**config.mk**
```make
export PLATFORM = asap7
export DESIGN_NAME = fire_sched
export DESIGN_NICKNAME = d
export VERILOG_FILES = /design/src/rtl/fire_pkg.sv /design/src/rtl/rr_arbiter.sv /design/src/rtl/fire_sched.sv
export SDC_FILE = /design/constraint.sdc
export NUM_CORES = 1
export LEC_CHECK = 0
export ABC_AREA = 1
export BUFFER_PORTS_ARGS = -buffer_cell BUFx4_ASAP7_75t_R
export CAP_MARGIN = 20
export CELL_PAD_IN_SITES_DETAIL_PLACEMENT = 1
export CELL_PAD_IN_SITES_GLOBAL_PLACEMENT = 1
export CORE_MARGIN = 0.5
export CORE_UTILIZATION = 38
export CORNER = TC
export DETAILED_ROUTE_END_ITERATION = 7
export GPL_TIMING_DRIVEN = 0
export MAX_ROUTING_LAYER = M5
export PLACE_DENSITY_LB_ADDON = 0.2
export SLEW_MARGIN = 5
export SYNTH_ARGS = -nofsm -noshare
export SYNTH_HDL_FRONTEND = slang
export SYNTH_SLANG_ARGS = --single-unit
```
**constraint.sdc**
```tcl
# times in ps, capacitances in fF
create_clock -name clk -period 300 [get_ports clk]
set_input_delay 30 -clock clk [delete_from_list [all_inputs] [get_ports clk]]
set_output_delay 30 -clock clk [all_outputs]
set_load 1 [all_outputs]
```
**src/rtl/fire_pkg.sv**
```systemverilog
`default_nettype none
// +----------------------------------------------------------------------+
// | fire_pkg : shared constants for the fire-path scheduler              |
// | Rev 1.0                                                              |
// +----------------------------------------------------------------------+
package fire_pkg;

  localparam int c_tag_w_def = 1;
  localparam int c_stats_w   = 16;
  localparam int c_state_w   = 2;

  localparam logic [c_state_w-1:0] c_st_run   = 2'd0;
  localparam logic [c_state_w-1:0] c_st_flush = 2'd1;
  localparam logic [c_state_w-1:0] c_st_done  = 2'd2;

  // Saturating increment for the statistics counters.
  function automatic logic [c_stats_w-1:0] sat_inc(input logic [c_stats_w-1:0] v);
    return (&v) ? v : v + {{(c_stats_w-1){1'b0}}, 1'b1};
  endfunction

endpackage
`default_nettype wire

```
**src/rtl/rr_arbiter.sv**
```systemverilog
`default_nettype none
// +----------------------------------------------------------------------+
// | rr_arbiter : round-robin grant search with its rotating pointer      |
// | Rev 1.0                                                              |
// +----------------------------------------------------------------------+
module rr_arbiter
  import fire_pkg::*;
#(
  parameter int NUM_REQ = 4,
  localparam int PTR_W  = $clog2(NUM_REQ)
) (
  input  logic               clk,
  input  logic               reset,
  input  logic [NUM_REQ-1:0] i_req,
  input  logic               i_advance,
  output logic [NUM_REQ-1:0] o_grant,
  output logic [PTR_W-1:0]   o_grant_idx,
  output logic               o_grant_any
);

  localparam logic [PTR_W:0]   c_n    = (PTR_W+1)'(NUM_REQ);
  localparam logic [PTR_W-1:0] c_last = PTR_W'(NUM_REQ-1);

  logic [PTR_W-1:0] r_ptr;
  logic [PTR_W:0]   w_cand;
  logic [PTR_W-1:0] w_idx;
  logic             w_found;

  // Walk offsets from farthest to nearest so the nearest valid lane wins.
  always_comb begin
    w_found = 1'b0;
    w_idx   = '0;
    w_cand  = '0;
    for (int k = NUM_REQ-1; k >= 0; k--) begin
      w_cand = {1'b0, r_ptr} + (PTR_W+1)'(k);
      if (w_cand >= c_n) w_cand = w_cand - c_n;
      if (i_req[w_cand[PTR_W-1:0]]) begin
        w_found = 1'b1;
        w_idx   = w_cand[PTR_W-1:0];
      end
    end
  end

  assign o_grant     = w_found ? (NUM_REQ'(1) << w_idx) : '0;
  assign o_grant_idx = w_idx;
  assign o_grant_any = w_found;

  always_ff @(posedge clk) begin
    if (reset) begin
      r_ptr <= '0;
    end else if (i_advance) begin
      r_ptr <= (w_idx == c_last) ? '0 : w_idx + PTR_W'(1);
    end
  end

endmodule
`default_nettype wire

```
**src/rtl/fire_sched.sv**
```systemverilog
`default_nettype none
// +----------------------------------------------------------------------+
// | fire_sched : fire FIFO enqueue arbiter, drain stage and step barrier |
// | Optional counters under FIFO macro FIRE_SCHED_STATS_EN. Rev 1.0      |
// +----------------------------------------------------------------------+
module fire_sched
  import fire_pkg::*;
#(
  parameter int NUM_REQ = 4,
  parameter int TAG_W   = c_tag_w_def
) (
  input  logic                     clk,
  input  logic                     reset,
  input  logic [NUM_REQ-1:0]       req_valid,
  input  logic [NUM_REQ*TAG_W-1:0] req_tag,
  output logic [NUM_REQ-1:0]       req_ready,
  output logic                     fifo_enq,
  output logic [TAG_W-1:0]         fifo_in_tag,
  input  logic                     fifo_full,
  output logic                     fifo_deq,
  input  logic [TAG_W-1:0]         fifo_out_tag,
  input  logic                     fifo_empty,
  output logic                     fire_valid,
  output logic [TAG_W-1:0]         fire_tag,
  input  logic                     fire_ready,
  input  logic                     step_end,
  output logic                     step_done
`ifdef FIRE_SCHED_STATS_EN
  ,
  output logic [c_stats_w-1:0]     fire_count,
  output logic [c_stats_w-1:0]     stall_count
`endif
);

  localparam int PTR_W = $clog2(NUM_REQ);

  logic [NUM_REQ-1:0]   w_grant;
  logic [PTR_W-1:0]     w_idx;
  logic                 w_any;
  logic                 w_enq;
  logic                 w_deq;
  logic                 w_busy;
  logic [TAG_W-1:0]     w_tag;
  logic                 r_fire_valid;
  logic [TAG_W-1:0]     r_fire_tag;
  logic [c_state_w-1:0] r_state;
  logic [c_state_w-1:0] w_state_next;

  rr_arbiter #(
    .NUM_REQ (NUM_REQ)
  ) u_arb (
    .clk         (clk),
    .reset       (reset),
    .i_req       (req_valid),
    .i_advance   (w_enq),
    .o_grant     (w_grant),
    .o_grant_idx (w_idx),
    .o_grant_any (w_any)
  );

  // A full FIFO blocks enqueue even when a dequeue frees a slot this cycle.
  assign w_enq     = w_any & ~fifo_full & ~reset;
  assign req_ready = w_enq ? w_grant : '0;
  assign fifo_enq  = w_enq;

  always_comb begin
    w_tag = '0;
    for (int i = 0; i < NUM_REQ; i++) begin
      if (w_idx == PTR_W'(i)) w_tag = req_tag[i*TAG_W +: TAG_W];
    end
  end
  assign fifo_in_tag = w_tag;

  assign w_deq    = ~fifo_empty & (~r_fire_valid | fire_ready) & ~reset;
  assign fifo_deq = w_deq;

  always_ff @(posedge clk) begin
    if (reset) begin
      r_fire_valid <= 1'b0;
      r_fire_tag   <= '0;
    end else if (w_deq) begin
      r_fire_valid <= 1'b1;
      r_fire_tag   <= fifo_out_tag;
    end else if (fire_ready) begin
      r_fire_valid <= 1'b0;
    end
  end

  assign fire_valid = r_fire_valid;
  assign fire_tag   = r_fire_tag;

  assign w_busy = (|req_valid) | ~fifo_empty | r_fire_valid;

  always_ff @(posedge clk) begin
    if (reset) r_state <= c_st_run;
    else       r_state <= w_state_next;
  end

  always_comb begin
    w_state_next = r_state;
    case (r_state)
      c_st_run:   if (step_end) w_state_next = c_st_flush;
      c_st_flush: if (!w_busy)  w_state_next = c_st_done;
      c_st_done:  w_state_next = c_st_run;
      default:    w_state_next = c_st_run;
    endcase
  end

  always_comb begin
    step_done = 1'b0;
    if (r_state == c_st_done) step_done = 1'b1;
  end

`ifdef FIRE_SCHED_STATS_EN
  logic                 w_stall;
  logic [c_stats_w-1:0] r_fire_count;
  logic [c_stats_w-1:0] r_stall_count;

  assign w_stall = (|req_valid) & fifo_full;

  always_ff @(posedge clk) begin
    if (reset || r_state == c_st_done) begin
      r_fire_count  <= '0;
      r_stall_count <= '0;
    end else begin
      if (w_enq)   r_fire_count  <= sat_inc(r_fire_count);
      if (w_stall) r_stall_count <= sat_inc(r_stall_count);
    end
  end

  assign fire_count  = r_fire_count;
  assign stall_count = r_stall_count;
`endif

endmodule
`default_nettype wire

```
Yosys cells after proc, flatten, opt, wreduce, memory -nomap -nowiden
Cells that the tools add are included.
Word-level totals
  bits in registers: 6
  bits in latches: 0
  memory bits (writable): 0
  ROM bits: 0
  bits of input ports: 15
  output and inout bits: 10
  memories: 0
Cells by class
  add/sub/neg operators: 8
  multipliers: 0
  div/mod/pow operators: 0
  $lt $le $gt $ge: 8
  equal/unequal tests: 7
  shift-type cells: 1
  muxes and demuxes: 33
  bitwise logic cells: 11
  reduce and logical (&&, ||, !) cells: 5
Operators with widths (count)
  2-to-1 mux 2 bit: 11
  2-to-1 mux 1 bit: 15
  < comparator 2 x 3 -> 1 bit (second input constant): 4
  >= comparator 3 bit (second input constant): 3
  binary-select mux 1 bit (select 2 bit): 4
  2-to-1 mux 4 bit: 2
  subtractor 2 x 1 -> 2 bit (second input constant): 4
  adder 2 x 2 -> 3 bit (second input constant): 2
  == test 2 bit (second input constant): 3
  bitwise AND 1 bit: 4
  == test 2 x 1 -> 1 bit (second input constant): 2
  logical NOT 2 bit: 2
  != test 2 bit (second input constant): 2
  inverter 1 bit: 4
  case mux 2 bit (2 select lines): 1
  OR reduction 4 bit: 1
  << shifter 1 x 2 -> 4 bit (first input constant): 1
  adder 2 x 1 -> 3 bit (second input constant): 1
  >= comparator 2 x 3 -> 1 bit (second input constant): 1
  OR 1 bit: 3
  adder 2 x 1 -> 2 bit (second input constant): 1
  AND reduction 2 bit: 1
  nonzero test 2 bit: 1

Longest topological paths before layout
Gate-level depths: netlist (run 1).
  depth in word-level cells: 14
  gate-level depth with buffers: 10

Hierarchy
From an unflattened synthesis (run 1), not the netlist that was laid out.
Unflattened totals
  cell total of the unflattened synthesis: 118
  area, all modules: 12.043 µm²
By module, submodules not included
  rr_arbiter: instances 1, cells each 61, area an instance 6.430 µm², sequential area each 0.583 µm²
  fire_sched: instances 1, cells each 57, area an instance 5.613 µm², sequential area each 1.166 µm²

Worst setup path before layout (run 1)
OpenSTA, ideal clock, no wires.
  kind: register to output
  from: reg u_arb.r_ptr[0]
  to: out fifo_in_tag
  arrival time: 259.7 ps
  path slack: 10.3 ps
  stages on the path, launching flop included: 10
  cells stage by stage: DFFHQNx1 -> BUFx12f -> XOR2x2 -> NOR2x2 -> NOR2x1 -> OAI21x1 -> AOI21x1 -> OAI21x1 -> NOR2x1 -> AOI21x1
Between the ends
  word-level cells in the longest chain between the ends: 14
  elaborated cells on any way between the ends: 35
  those cells by class: 7 x add/sub; 4 x order compare; 3 x eq/ne; 20 x mux; 1 x reduce/logical
Ends and longest elaborated chain
  start, declared: line rr_arbiter.sv:24  | logic [PTR_W-1:0] r_ptr;
  start signal, assigned: line rr_arbiter.sv:52  | r_ptr <= (w_idx == c_last) ? '0 : w_idx + PTR_W'(1);
  adder 2 x 2 -> 3 bit: line rr_arbiter.sv:35  | w_cand = {1'b0, r_ptr} + (PTR_W+1)'(k);
  >= comparator 3 bit or subtractor 2 x 1 -> 2 bit (tied branches): line rr_arbiter.sv:36  | if (w_cand >= c_n) w_cand = w_cand - c_n;
  2-to-1 mux 2 bit: line rr_arbiter.sv:36
  binary-select mux 1 bit (select 2 bit): line rr_arbiter.sv:37  | if (i_req[w_cand[PTR_W-1:0]]) begin
  2-to-1 mux 1 bit (implied by the code): line rr_arbiter.sv:37
  2-to-1 mux 2 bit (3 in series): line rr_arbiter.sv:37
  2-to-1 mux 2 bit *: line rr_arbiter.sv:37
  logical NOT 2 bit: line fire_sched.sv:69  | if (w_idx == PTR_W'(i)) w_tag = req_tag[i*TAG_W +: TAG_W];
  2-to-1 mux 1 bit (3 in series): line fire_sched.sv:69
  2-to-1 mux 1 bit *: line fire_sched.sv:69
  end, declared: line fire_sched.sv:18  | output logic [TAG_W-1:0] fifo_in_tag,
Every way passes the cells marked *; elsewhere a longest branch is shown, timed or not. The select of a mux whose other input is x is not followed.

Worst setup path after layout (run 1)
Ends and elaborated chain as after synthesis.

==> results of run 1 <==
-- metal layers --
layer,part of all wire [%],vias up,wire (um)
M7,0,-,0
M6,0,0,0
M5,1.9,0,4
M4,6.7,11,14
M3,49,35,103
M2,41,469,87
M1,-,400,-
-- kinds of logic after synthesis --
kind of cell	after synthesis	share of synthesized area, %
AND/OR/NAND/NOR	54	47.6
AO/OA/AOI/OAI	23	22.6
buffers and inverters	23	11.5
flip-flops	6	15.5
XOR/XNOR	2	2.84
-- final cells by class --
class                      instances  area share, %
buffer                             2           1.99
clock buffer                       3           1.36
inverter                          21           6.06
multi-input combinational         79           52.0
sequential                         6           10.8
tap                               40           7.23
timing repair buffer              32           20.5
-- worst register-to-register path, stage delays in order, from the launching register on --
cell	delay (ps)
DFFHQNx1	62
BUFx12	37
XOR2x2	44
NOR2x2	15
NOR2x1	14
OAI21x1	13
AOI21x1	32
BUFx3	32
NAND3x2	12
BUFx3	21
AOI21x1	11
-- where the power goes --
part           leakage [nW]  switching [mW]  internal, mW
Sequential             1.35         0.00109        0.0263
Combinational          13.1          0.0490        0.0412
Clock                 0.205         0.00872        0.0102
-- registers in the layout, summed over array words and instances, names as in the netlist --
register / count
r_state: 2
u_arb.r_ptr: 2
fire_tag: 1
fire_valid: 1
-- worst max path at each step --
stage / startpoint / to / slack [ps] / cells after the start
floorplan: u_arb.r_ptr[0] / fifo_in_tag / 10 / 9
global placement: u_arb.r_ptr[0] / req_ready[2] / -28 / 11
detailed placement: u_arb.r_ptr[0] / req_ready[2] / -32 / 11
CTS: u_arb.r_ptr[0] / fifo_in_tag / -62 / 10
global route: u_arb.r_ptr[0] / req_ready[1] / -72 / 9
finish: u_arb.r_ptr[0] / fifo_in_tag / -59 / 10
-- per-stage QoR --
stage / hold slack [ps] / worst slack [ps] / total power, mW
floorplan: 24.7 / 10.3 / 0.0921
global placement: 49.7 / -28.4 / 0.109
detailed placement: 50.1 / -32.1 / 0.110
CTS: 9.98 / -61.5 / 0.135
global route: 10.0 / -72.1 / 0.143
finish: 10.4 / -58.8 / 0.136
-- layout by cell type, fill, tap and decap left out, types with 2 or more instances in the layout --
master,n
OR3x1,2
BUFx4f,2
OA21x2,3
BUFx2,3
AO21x1,3
INVx1,18
NAND2x1,15
NOR2x1,18
AOI21x1,11
AND2x2,9
INVx2,2
BUFx6f,3
BUFx4,19
OAI21x1,6
BUFx3,9
NAND3x2,2
NAND2x2,2
NOR2x2,4
DFFHQNx1,6
-- timing repair --
action	CTS	global route
pin swaps	9	7
hold buffers	0	0
resized for setup	11	1
hold endpoints to repair	0	0
setup endpoints to repair	6	7
setup buffers	5	5
==> run_results.csv, run 1 <==
group,metric,value,unit
sta,final_clock_period_utilization_by_the_worst_path,120,%
route,dr.pass1.iters,2,
global_route,grt_util_m2,16.1,%
run,maxcap_violations,0,
logic_synthesis,async_flop_share,0,%
sta,final.min_clock_period,359,ps
global_route,grt_first_pass_wirelength,394,um
logic_synthesis,ys.warnings.count,1,
logic_synthesis,synthesis.area_per_instance,0.105,um^2
sta,slew_headroom,81.5,%
layout,nets,160,
sta,rsz_0062_raised_after_global_routing,"true",
critical_path,r2r.worst_path.cells,10,
critical_path,cp-end-kind,"output pin",
power,peakVddDrop,4.19,mV
clock_tree,path_clk_slew,13,ps
critical_path,cp_top_family,"compound AO/OA/AOI/OAI gates",
floorplanning,chipHeight,6.45,um
layout,layoutNonFillerInstCount,183,
route,vias,915,
place,place.detailed.instances,172,
global_route,grt.m3_usage,14.9,%
sta,fmaxAchievable,2.79,GHz
min_path,worstHoldPathCells,2,
logic_synthesis,ys_top_cells_by_area,"DFFHQNx1, NOR2x1, NAND2x1, AOI21x1, INVx1",
critical_path,crit_path_start_kind,"flip-flop",
route,wl_per_cell,1.15,um
global_route,global_route.usage.m4,2.53,%
floorplanning,std_cell_rows,20,
min_path,worst_hold_path_type,"primary input to flip-flop",
route,postRouteAntennaNets,0,
critical_path,timing.critical_path.cells,"BUFx12 -> XOR2x2 -> NOR2x2 -> NOR2x1 -> OAI21x1 -> AOI21x1 -> OAI21x1 -> NOR2x1 -> AOI21x1 -> BUFx4f",
logic_synthesis,yosys.area.top_type,"DFFHQNx1",
clock_tree,insertion_delay_to_the_later_sink_of_the_worst_skew_pair,36,ps
min_path,start_point_of_the_worst_hold_path,"reset",
logic_synthesis,synth_common_cells,"INVx1, NOR2x1, NAND2x1",
critical_path,cp_max_fo,8,
layout,multi_input_area,8.38,um^2
clock_tree,cts_num_sinks,6,
clock_tree,clk_path_buf_depth,2,
layout,num-fill-cells,244,
clock_tree,total_cts_buffers,3,
outcome,failed_checks,"negative setup slack",
layout,seq_area,1.75,um^2
clock_tree,h-tree-depth,1,
critical_path,critical-path-slowest-cell,"DFFHQNx1",
logic_synthesis,synth_seq_area_share,15.5,%
power,p_leak,14.7,nW
route,detailedRoute.firstIterationViolations,2,
global_route,number_of_global_route_vias_before_repair,977,
floorplanning,pin_count,25,
logic_synthesis,synth_largest_type_area_fraction,15.5,%
sta,timing_hold_violations_final,0,
layout,postLayoutCellArea,16.1,um^2
critical_path,signal_arrival_time_at_the_worst_endpoint,329,ps
min_path,timing.hold.worst_endpoint,"u_arb.r_ptr[1]",
sta,slew_viol_final,0,
place,place_congestion,0.529,
critical_path,reg2reg_setup_slack,-3,ps
logic_synthesis,number_of_storage_elements_in_the_synthesis_netlist,6,
logic_synthesis,synth_most_common_cell,"INVx1",
critical_path,critical_path_buf_inv_count,2,
critical_path,regToRegEndpoint,"u_arb.r_ptr[1]",
layout,antennaDiodeCount,0,
layout,fin_util,55.3,%
floorplanning,initial_utilization,38.8,%
global_route,overflow,0,
route,viasPerCell,5.00,
floorplanning,core,29.2,um^2
sta,final.setup.tns,-293,ps
floorplanning,dieArea,41.6,um^2
layout,flow.area_growth_from_synthesis,42.7,%
place,place.detailed.hpwl,181,um
critical_path,cpPeakStageDelay,62,ps
logic_synthesis,postSynthNetCount,123,
route,postRouteWirelength,210,um
clock_tree,tritoncts,"done",
global_route,grt_most_used_layer,"M2",
place,placement.io_buffers,24,
route,drc,0,
place,placedInstanceArea,14.9,um^2
layout,drive_above_1_share,43.4,%
critical_path,worst_ep_required_time,270,ps
critical_path,reg2reg_launch_point,"u_arb.r_ptr[0]",
logic_synthesis,synthCells,108,
logic_synthesis,synth_top_flop_cell,"DFFHQNx1",
sta,fin_skew,1.40,ps
sta,final-setup-viol-count,7,
global_route,pin_count_of_the_biggest_net_entering_global_routing,9,
floorplanning,die_w,6.45,um
sta,timing_worst_slew_pin_value,59.0,ps
logic_synthesis,post_synthesis_cell_type_count,21,
outcome,outcome,"finished, violations left",
logic_synthesis,synthesis.area,11.3,um^2
clock_tree,cts_root_buffer_type,"BUFx2",
critical_path,timing.setup.critical_path_class,"flip-flop to output pin",
sta,post-route-worst-setup-slack,-58.8,ps
power,power.density_cell_area,8460,nW/um^2
global_route,grtUsageTotal,9.27,%
(Power assumes the default switching activity.)
==> inputs of run 2 (changes only) <==
--- a/config.mk
+++ b/config.mk
@@ -11,7 +11,7 @@
 export CELL_PAD_IN_SITES_DETAIL_PLACEMENT = 1
 export CELL_PAD_IN_SITES_GLOBAL_PLACEMENT = 1
 export CORE_MARGIN = 0.5
-export CORE_UTILIZATION = 38
+export CORE_UTILIZATION = 39
 export CORNER = TC
 export DETAILED_ROUTE_END_ITERATION = 7
 export GPL_TIMING_DRIVEN = 0
@@ -20,4 +20,6 @@
 export SLEW_MARGIN = 5
 export SYNTH_ARGS = -nofsm -noshare
 export SYNTH_HDL_FRONTEND = slang
+export SYNTH_HIERARCHICAL = 1
+export SYNTH_MINIMUM_KEEP_SIZE = 0
 export SYNTH_SLANG_ARGS = --single-unit
==> run_results.csv, run 2 <==
group,metric,value,unit
outcome,outcome,"finished, violations left",
outcome,failed_checks,"negative setup slack",
sta,post-route-worst-setup-slack,-57.8,ps
logic_synthesis,synth_top_flop_cell,"DFFHQNx1",
floorplanning,core,29.7,um^2
logic_synthesis,yosys.area.top_type,"DFFHQNx1",
global_route,grtUsageTotal,9.88,%
min_path,worst_hold_path_type,"primary input to flip-flop",
floorplanning,chipHeight,6.56,um
layout,drive_above_1_share,39.9,%
logic_synthesis,ys.warnings.count,33,
critical_path,critical-path-slowest-cell,"DFFHQNx1",
logic_synthesis,synth_seq_area_share,14.5,%
layout,most_frequent_cells_in_the_layout,"INVx1, BUFx4, NOR2x1, NAND2x1, AOI21x1",
layout,antennaDiodeCount,0,
clock_tree,post_cts_hold_buffer_count,0,
sta,rsz_0062_raised_after_global_routing,"true",
route,drc,0,
route,dr.pass1.iters,2,
place,place_congestion,0.512,
place,pre_cts_ws,-28.1,ps
floorplanning,die_w,6.56,um
sta,timing_hold_violations_final,0,
sta,final.setup.tns,-278,ps
layout,num-fill-cells,258,
logic_synthesis,synthesis.area,12.0,um^2
critical_path,cp_max_fo,10,
power,power.share.combinational,61.7,%
critical_path,timing.setup.critical_path_class,"flip-flop to output pin",
power,cell_internal_power_dissipation,0.0714,mW
global_route,pin_count_of_the_biggest_net_entering_global_routing,11,
min_path,worstHoldPathCells,3,
global_route,grt_first_pass_wirelength,411,um
logic_synthesis,post_synthesis_cell_type_count,25,
floorplanning,dieArea,43.0,um^2
layout,flow.area_growth_from_synthesis,34.5,%
power,net-switching-power,0.0490,mW
logic_synthesis,synth_common_cells,"INVx1, NAND2x1, NOR2x1",
critical_path,cp-end-kind,"output pin",
critical_path,timing.critical_path.cells,"BUFx12f -> AND2x4 -> NOR2x2 -> NOR2x1 -> OR2x2 -> OA21x2 -> OA211x2 -> AND2x4 -> BUFx4",
logic_synthesis,ys_top_cells_by_area,"DFFHQNx1, NAND2x1, NOR2x1, AOI21x1, INVx1",
power,power.density_cell_area,7430,nW/um^2
route,viasPerCell,4.84,
floorplanning,pin_count,25,
global_route,number_of_global_route_vias_before_repair,1027,
place,placement.io_buffers,24,
logic_synthesis,post_synthesis_share_of_cell_area_spent_on_full_adders_half_adders_and_majority_gates,0,%
critical_path,signal_arrival_time_at_the_worst_endpoint,328,ps
critical_path,cell_seen_most_often_among_critical_path_stages,"AND2x4",
logic_synthesis,async_flop_share,0,%
logic_synthesis,synth_xor_xnor_area_share,2.78,%
place,place.detailed.hpwl,191,um
floorplanning,std_cell_rows,20,
clock_tree,cts_num_sinks,6,
sta,fmaxAchievable,2.79,GHz
power,peakVddDrop,2.99,mV
clock_tree,tritoncts,"done",
power,p_leak,14.1,nW
route,detailedRoute.firstIterationViolations,13,
layout,reg.largest.list,"r_state x2, u_arb/r_ptr x2",
clock_tree,clk_path_buf_depth,2,
run,maxcap_violations,0,
route,postRouteWirelength,221,um
logic_synthesis,area_fraction_in_compound_gates_after_synthesis,21.2,%
critical_path,worst_ep_required_time,270,ps
logic_synthesis,number_of_storage_elements_in_the_synthesis_netlist,6,
route,vias,909,
power,power_switching_share,40.7,%
clock_tree,h-tree-depth,1,
logic_synthesis,synth_simple_gate_area_share,45.5,%
clock_tree,path_clk_slew,13,ps
floorplanning,initial_utilization,40.5,%
logic_synthesis,synthCells,118,
sta,final-setup-viol-count,5,
sta,timing_worst_slew_pin_value,44.9,ps
logic_synthesis,combinational_family_with_the_most_area_after_synthesis,"simple AND/OR/NAND/NOR gates",
critical_path,r2r.worst_path.cells,11,
logic_synthesis,synthesis.area_per_instance,0.102,um^2
critical_path,crit_path_start_kind,"flip-flop",
sta,slew_viol_final,0,
clock_tree,total_cts_buffers,3,
route,postRouteAntennaNets,0,
route,wl_per_cell,1.18,um
clock_tree,cts_root_buffer_type,"BUFx2",
power,power_frac_seq,22.6,%
critical_path,cpPeakStageDelay,65,ps
clock_tree,insertion_delay_to_the_later_sink_of_the_worst_skew_pair,36,ps
sta,final.min_clock_period,358,ps
logic_synthesis,synth_largest_type_area_fraction,14.5,%
critical_path,reg2reg_setup_slack,24,ps
sta,slew_headroom,86.0,%
global_route,overflow,0,
power,power_frac_clock,15.7,%
layout,nets,165,
sta,fin_skew,1.71,ps
logic_synthesis,synth_most_common_cell,"INVx1",
power,totalPowerFinal,0.120,mW
logic_synthesis,postSynthNetCount,133,
sta,final_clock_period_utilization_by_the_worst_path,119,%
## run 2: per-stage QoR
| step | area, um^2 | util [%] | hold slack, ps | instances |
|---|---|---|---|---|
| final | 16.2 | 54.5 | 26.0 | 188 |
| after global routing | 16.2 | 54.5 | 24.7 | 188 |
| after CTS | 16.2 | 54.5 | 25.4 | 188 |
| after detailed placement | 15.7 | 52.6 | 65.2 | 182 |
| after global placement | 15.7 | 52.6 | 65.1 | 182 |
| after floorplan | 12.0 | - | 38.3 | 118 |
## run 2: layout make-up
type / instances / area, um^2 / area share, %
tap: 40 / 1.17 / 7.20
clock buffer: 3 / 0.219 / 1.35
buffer: 3 / 0.496 / 3.06
sequential: 6 / 1.75 / 10.8
inverter: 30 / 1.43 / 8.82
timing repair buffer: 27 / 2.71 / 16.7
multi-input combinational: 79 / 8.43 / 52.0
## run 2: worst max-delay path, delay by kind of cell, from the launching register on
family | cells | cell delay (ps)
AOI/OAI and AO/OA | 2 | 73
buffers and inverters | 2 | 54
DFF | 1 | 65
and+or+nand+nor | 5 | 96
## run 2: path summary, 6_finish.rpt
check | startpoint | to
max | u_arb/r_ptr[0] | req_ready[0]
min | fifo_out_tag | fire_tag
max reg2reg | u_arb/r_ptr[0] | u_arb/r_ptr[1]
min reg2reg | fire_tag | fire_tag
## run 2: power groups by stage
stage | Combinational [mW] | Clock [mW] | Sequential [mW]
2_1_floorplan | 0.0551 | 0 | 0.0278
3_3_place_gp | 0.0712 | 0 | 0.0279
3_5_place_dp | 0.0721 | 0 | 0.0279
4_1_cts | 0.0751 | 0.0196 | 0.0273
5_1_grt | 0.0788 | 0.0212 | 0.0273
6_report | 0.0743 | 0.0189 | 0.0273
## run 2: what timing repair did
action / CTS / global route
endpoints found under the hold margin: 0 / 0
pin swaps: 2 / 0
resized for setup: 1 / 0
endpoints found under the setup margin: 5 / 5
gates cloned: 0 / 0
setup buffers: 3 / 0
## run 2: kinds of logic after synthesis
kind of cell,count (synthesis)
buffers and inverters,33
AOI/OAI and AO/OA,23
and+or+nand+nor,54
DFF,6
xor gates and xnor gates,2
## run 2: metal layers
metal	wire length (um)	GRT usage, %	vias to the layer above
M7	0	-	-
M6	0	-	0
M5	4	2.24	0
M4	9	2.68	14
M3	110	15.1	36
M2	96	17.1	449
M1	-	-	410
==> inputs of run 3 (changes only) <==
--- a/config.mk
+++ b/config.mk
@@ -8,11 +8,10 @@
 export ABC_AREA = 1
 export BUFFER_PORTS_ARGS = -buffer_cell BUFx4_ASAP7_75t_R
 export CAP_MARGIN = 20
-export CELL_PAD_IN_SITES_DETAIL_PLACEMENT = 1
-export CELL_PAD_IN_SITES_GLOBAL_PLACEMENT = 1
 export CORE_MARGIN = 0.5
-export CORE_UTILIZATION = 39
+export CORE_UTILIZATION = 53
 export CORNER = TC
+export CTS_CLUSTER_SIZE = 25
 export DETAILED_ROUTE_END_ITERATION = 7
 export GPL_TIMING_DRIVEN = 0
 export MAX_ROUTING_LAYER = M5
==> run_results.csv, run 3 (same netlist as run 2, synthesis figures left out) <==
group,metric,value,unit
critical_path,setup.worst_path.start,"u_arb/r_ptr[0]",
min_path,worst_hold_path_type,"primary input to flip-flop",
sta,slew_headroom,86.4,%
clock_tree,total_cts_buffers,3,
sta,final.min_clock_period,356,ps
place,pre_cts_ws,-19.9,ps
route,drc,0,
critical_path,cpPeakStageDelay,64,ps
run,maxcap_violations,0,
outcome,outcome,"finished, violations left",
sta,rsz_0062_raised_after_global_routing,"true",
global_route,grtUsageTotal,10.0,%
global_route,number_of_global_route_vias_before_repair,943,
layout,most_frequent_cells_in_the_layout,"INVx1, BUFx4, NOR2x1, NAND2x1, AOI21x1",
global_route,grt_first_pass_wirelength,350,um
route,vias,930,
clock_tree,cts_root_buffer_type,"BUFx2",
clock_tree,h-tree-depth,1,
power,power_frac_clock,15.1,%
outcome,failed_checks,"negative setup slack",
sta,final.setup.tns,-268,ps
power,cell_internal_power_dissipation,0.0723,mW
place,place_congestion,0.523,
sta,final_clock_period_utilization_by_the_worst_path,119,%
critical_path,timing.setup.critical_path_class,"flip-flop to output pin",
min_path,start_point_of_the_worst_hold_path,"fifo_out_tag",
layout,num-fill-cells,137,
critical_path,worst_ep_required_time,270,ps
power,power_frac_seq,22.7,%
power,p_leak,14.0,nW
critical_path,cp_max_fo,10,
critical_path,reg2reg_launch_point,"u_arb/r_ptr[0]",
clock_tree,tritoncts,"done",
sta,timing_hold_violations_final,0,
critical_path,critical-path-slowest-cell,"DFFHQNx1",
layout,flow.area_growth_from_synthesis,32.6,%
sta,timing_worst_slew_pin_value,43.7,ps
route,postRouteWirelength,190,um
route,dr.pass1.iters,2,
sta,fmaxAchievable,2.81,GHz
critical_path,crit_path_start_kind,"flip-flop",
global_route,pin_count_of_the_biggest_net_entering_global_routing,11,
floorplanning,dieArea,33.2,um^2
power,net-switching-power,0.0478,mW
critical_path,critical_path_buf_inv_count,3,
global_route,overflow,0,
power,power_switching_share,39.8,%
clock_tree,post_cts.resized_instances,0,
power,totalPowerFinal,0.120,mW
route,viasPerCell,5.11,
clock_tree,path_clk_slew,13,ps
sta,final-setup-viol-count,5,
floorplanning,std_cell_rows,17,
power,peakVddDrop,2.78,mV
layout,antennaDiodeCount,0,
clock_tree,clk_path_buf_depth,2,
sta,post-route-worst-setup-slack,-55.5,ps
critical_path,cp-end-kind,"output pin",
sta,slew_viol_final,0,
floorplanning,die_w,5.77,um
sta,fin_skew,1.69,ps
layout,reg.largest.list,"r_state x2, u_arb/r_ptr x2",
critical_path,timing.critical_path.cells,"BUFx12f -> AND2x4 -> NOR2x2 -> NOR2x1 -> OR2x2 -> OA21x2 -> INVx4 -> AND2x2 -> OAI21x1 -> NAND2x1 -> BUFx4",
floorplanning,initial_utilization,55.8,%
power,power.share.combinational,62.2,%
clock_tree,insertion_delay_to_the_later_sink_of_the_worst_skew_pair,35,ps
layout,nets,165,
power,power.density_cell_area,7520,nW/um^2
floorplanning,pin_count,25,
layout,drive_above_1_share,39.2,%
place,place.detailed.hpwl,167,um
clock_tree,cts_num_sinks,6,
floorplanning,chipHeight,5.77,um
sta,fin_hold_ws,26.6,ps
floorplanning,core,21.6,um^2
critical_path,signal_arrival_time_at_the_worst_endpoint,326,ps
route,wl_per_cell,1.04,um
place,placement.io_buffers,24,
route,detailedRoute.firstIterationViolations,12,
route,postRouteAntennaNets,0,
critical_path,cp_top_family,"simple AND/OR/NAND/NOR gates",
## run 3: changes by cell type in the layout (fill, tap and decap cells not counted)
cell	delta
NAND2x1	+1
NAND2x2	-1
## run 3: metal layers
metal  wire [um]  up-vias  track usage, %
M1             -      410               -
M2            79      471            18.1
M3            90       39            14.9
M4            14       10            2.28
M5             5        0            2.35
M6             0        0               -
M7             0        -               -
## run 3: area by class of cell
cell class              instances  area, um^2  share of cell area (%)
repair buffers                 27        2.71                    17.0
clock buffers                   3       0.219                    1.37
inverters                      30        1.43                    8.95
flip-flops and latches          6        1.75                    11.0
plain buffers                   3       0.496                    3.11
multi-input cells              79        8.37                    52.4
well taps                      34       0.991                    6.21
## run 3: what timing repair did
| action | in CTS | in global routing |
|---|---|---|
| setup buffers | 2 | 1 |
| pin swaps | 0 | 1 |
| setup endpoints to repair | 5 | 5 |
| hold buffers | 0 | 0 |
| hold endpoints to repair | 0 | 0 |
## run 3: power groups by stage
stage | clock [mW] | sequential (mW) | combinational (mW)
2_1_floorplan | 0 | 0.0278 | 0.0551
3_3_place_gp | 0 | 0.0278 | 0.0705
3_5_place_dp | 0 | 0.0279 | 0.0712
4_1_cts | 0.0183 | 0.0273 | 0.0736
5_1_grt | 0.0191 | 0.0273 | 0.0784
6_report | 0.0181 | 0.0273 | 0.0748
## run 3: tightest hold or removal path, delay by kind of cell
family | cells | cell delay, ps
buffers and inverters | 1 | 22
AND/OR/NAND/NOR | 2 | 22
## run 3: worst paths after layout
check              endpoint  slack (ps)  depth (start not counted)
min                fire_tag          27                          3
max             fifo_in_tag         -56                         11
min reg2reg        fire_tag          72                          3
max reg2reg  u_arb/r_ptr[1]          10                         11
## run 3: stage by stage
step	cell area [um^2]	utilization, %	instances
6_report	16.0	74.0	182
3_5_place_dp	15.5	71.8	176
3_3_place_gp	15.5	71.8	176
2_1_floorplan	12.0	-	118
4_1_cts	15.9	73.6	181
5_1_grt	16.0	74.0	182
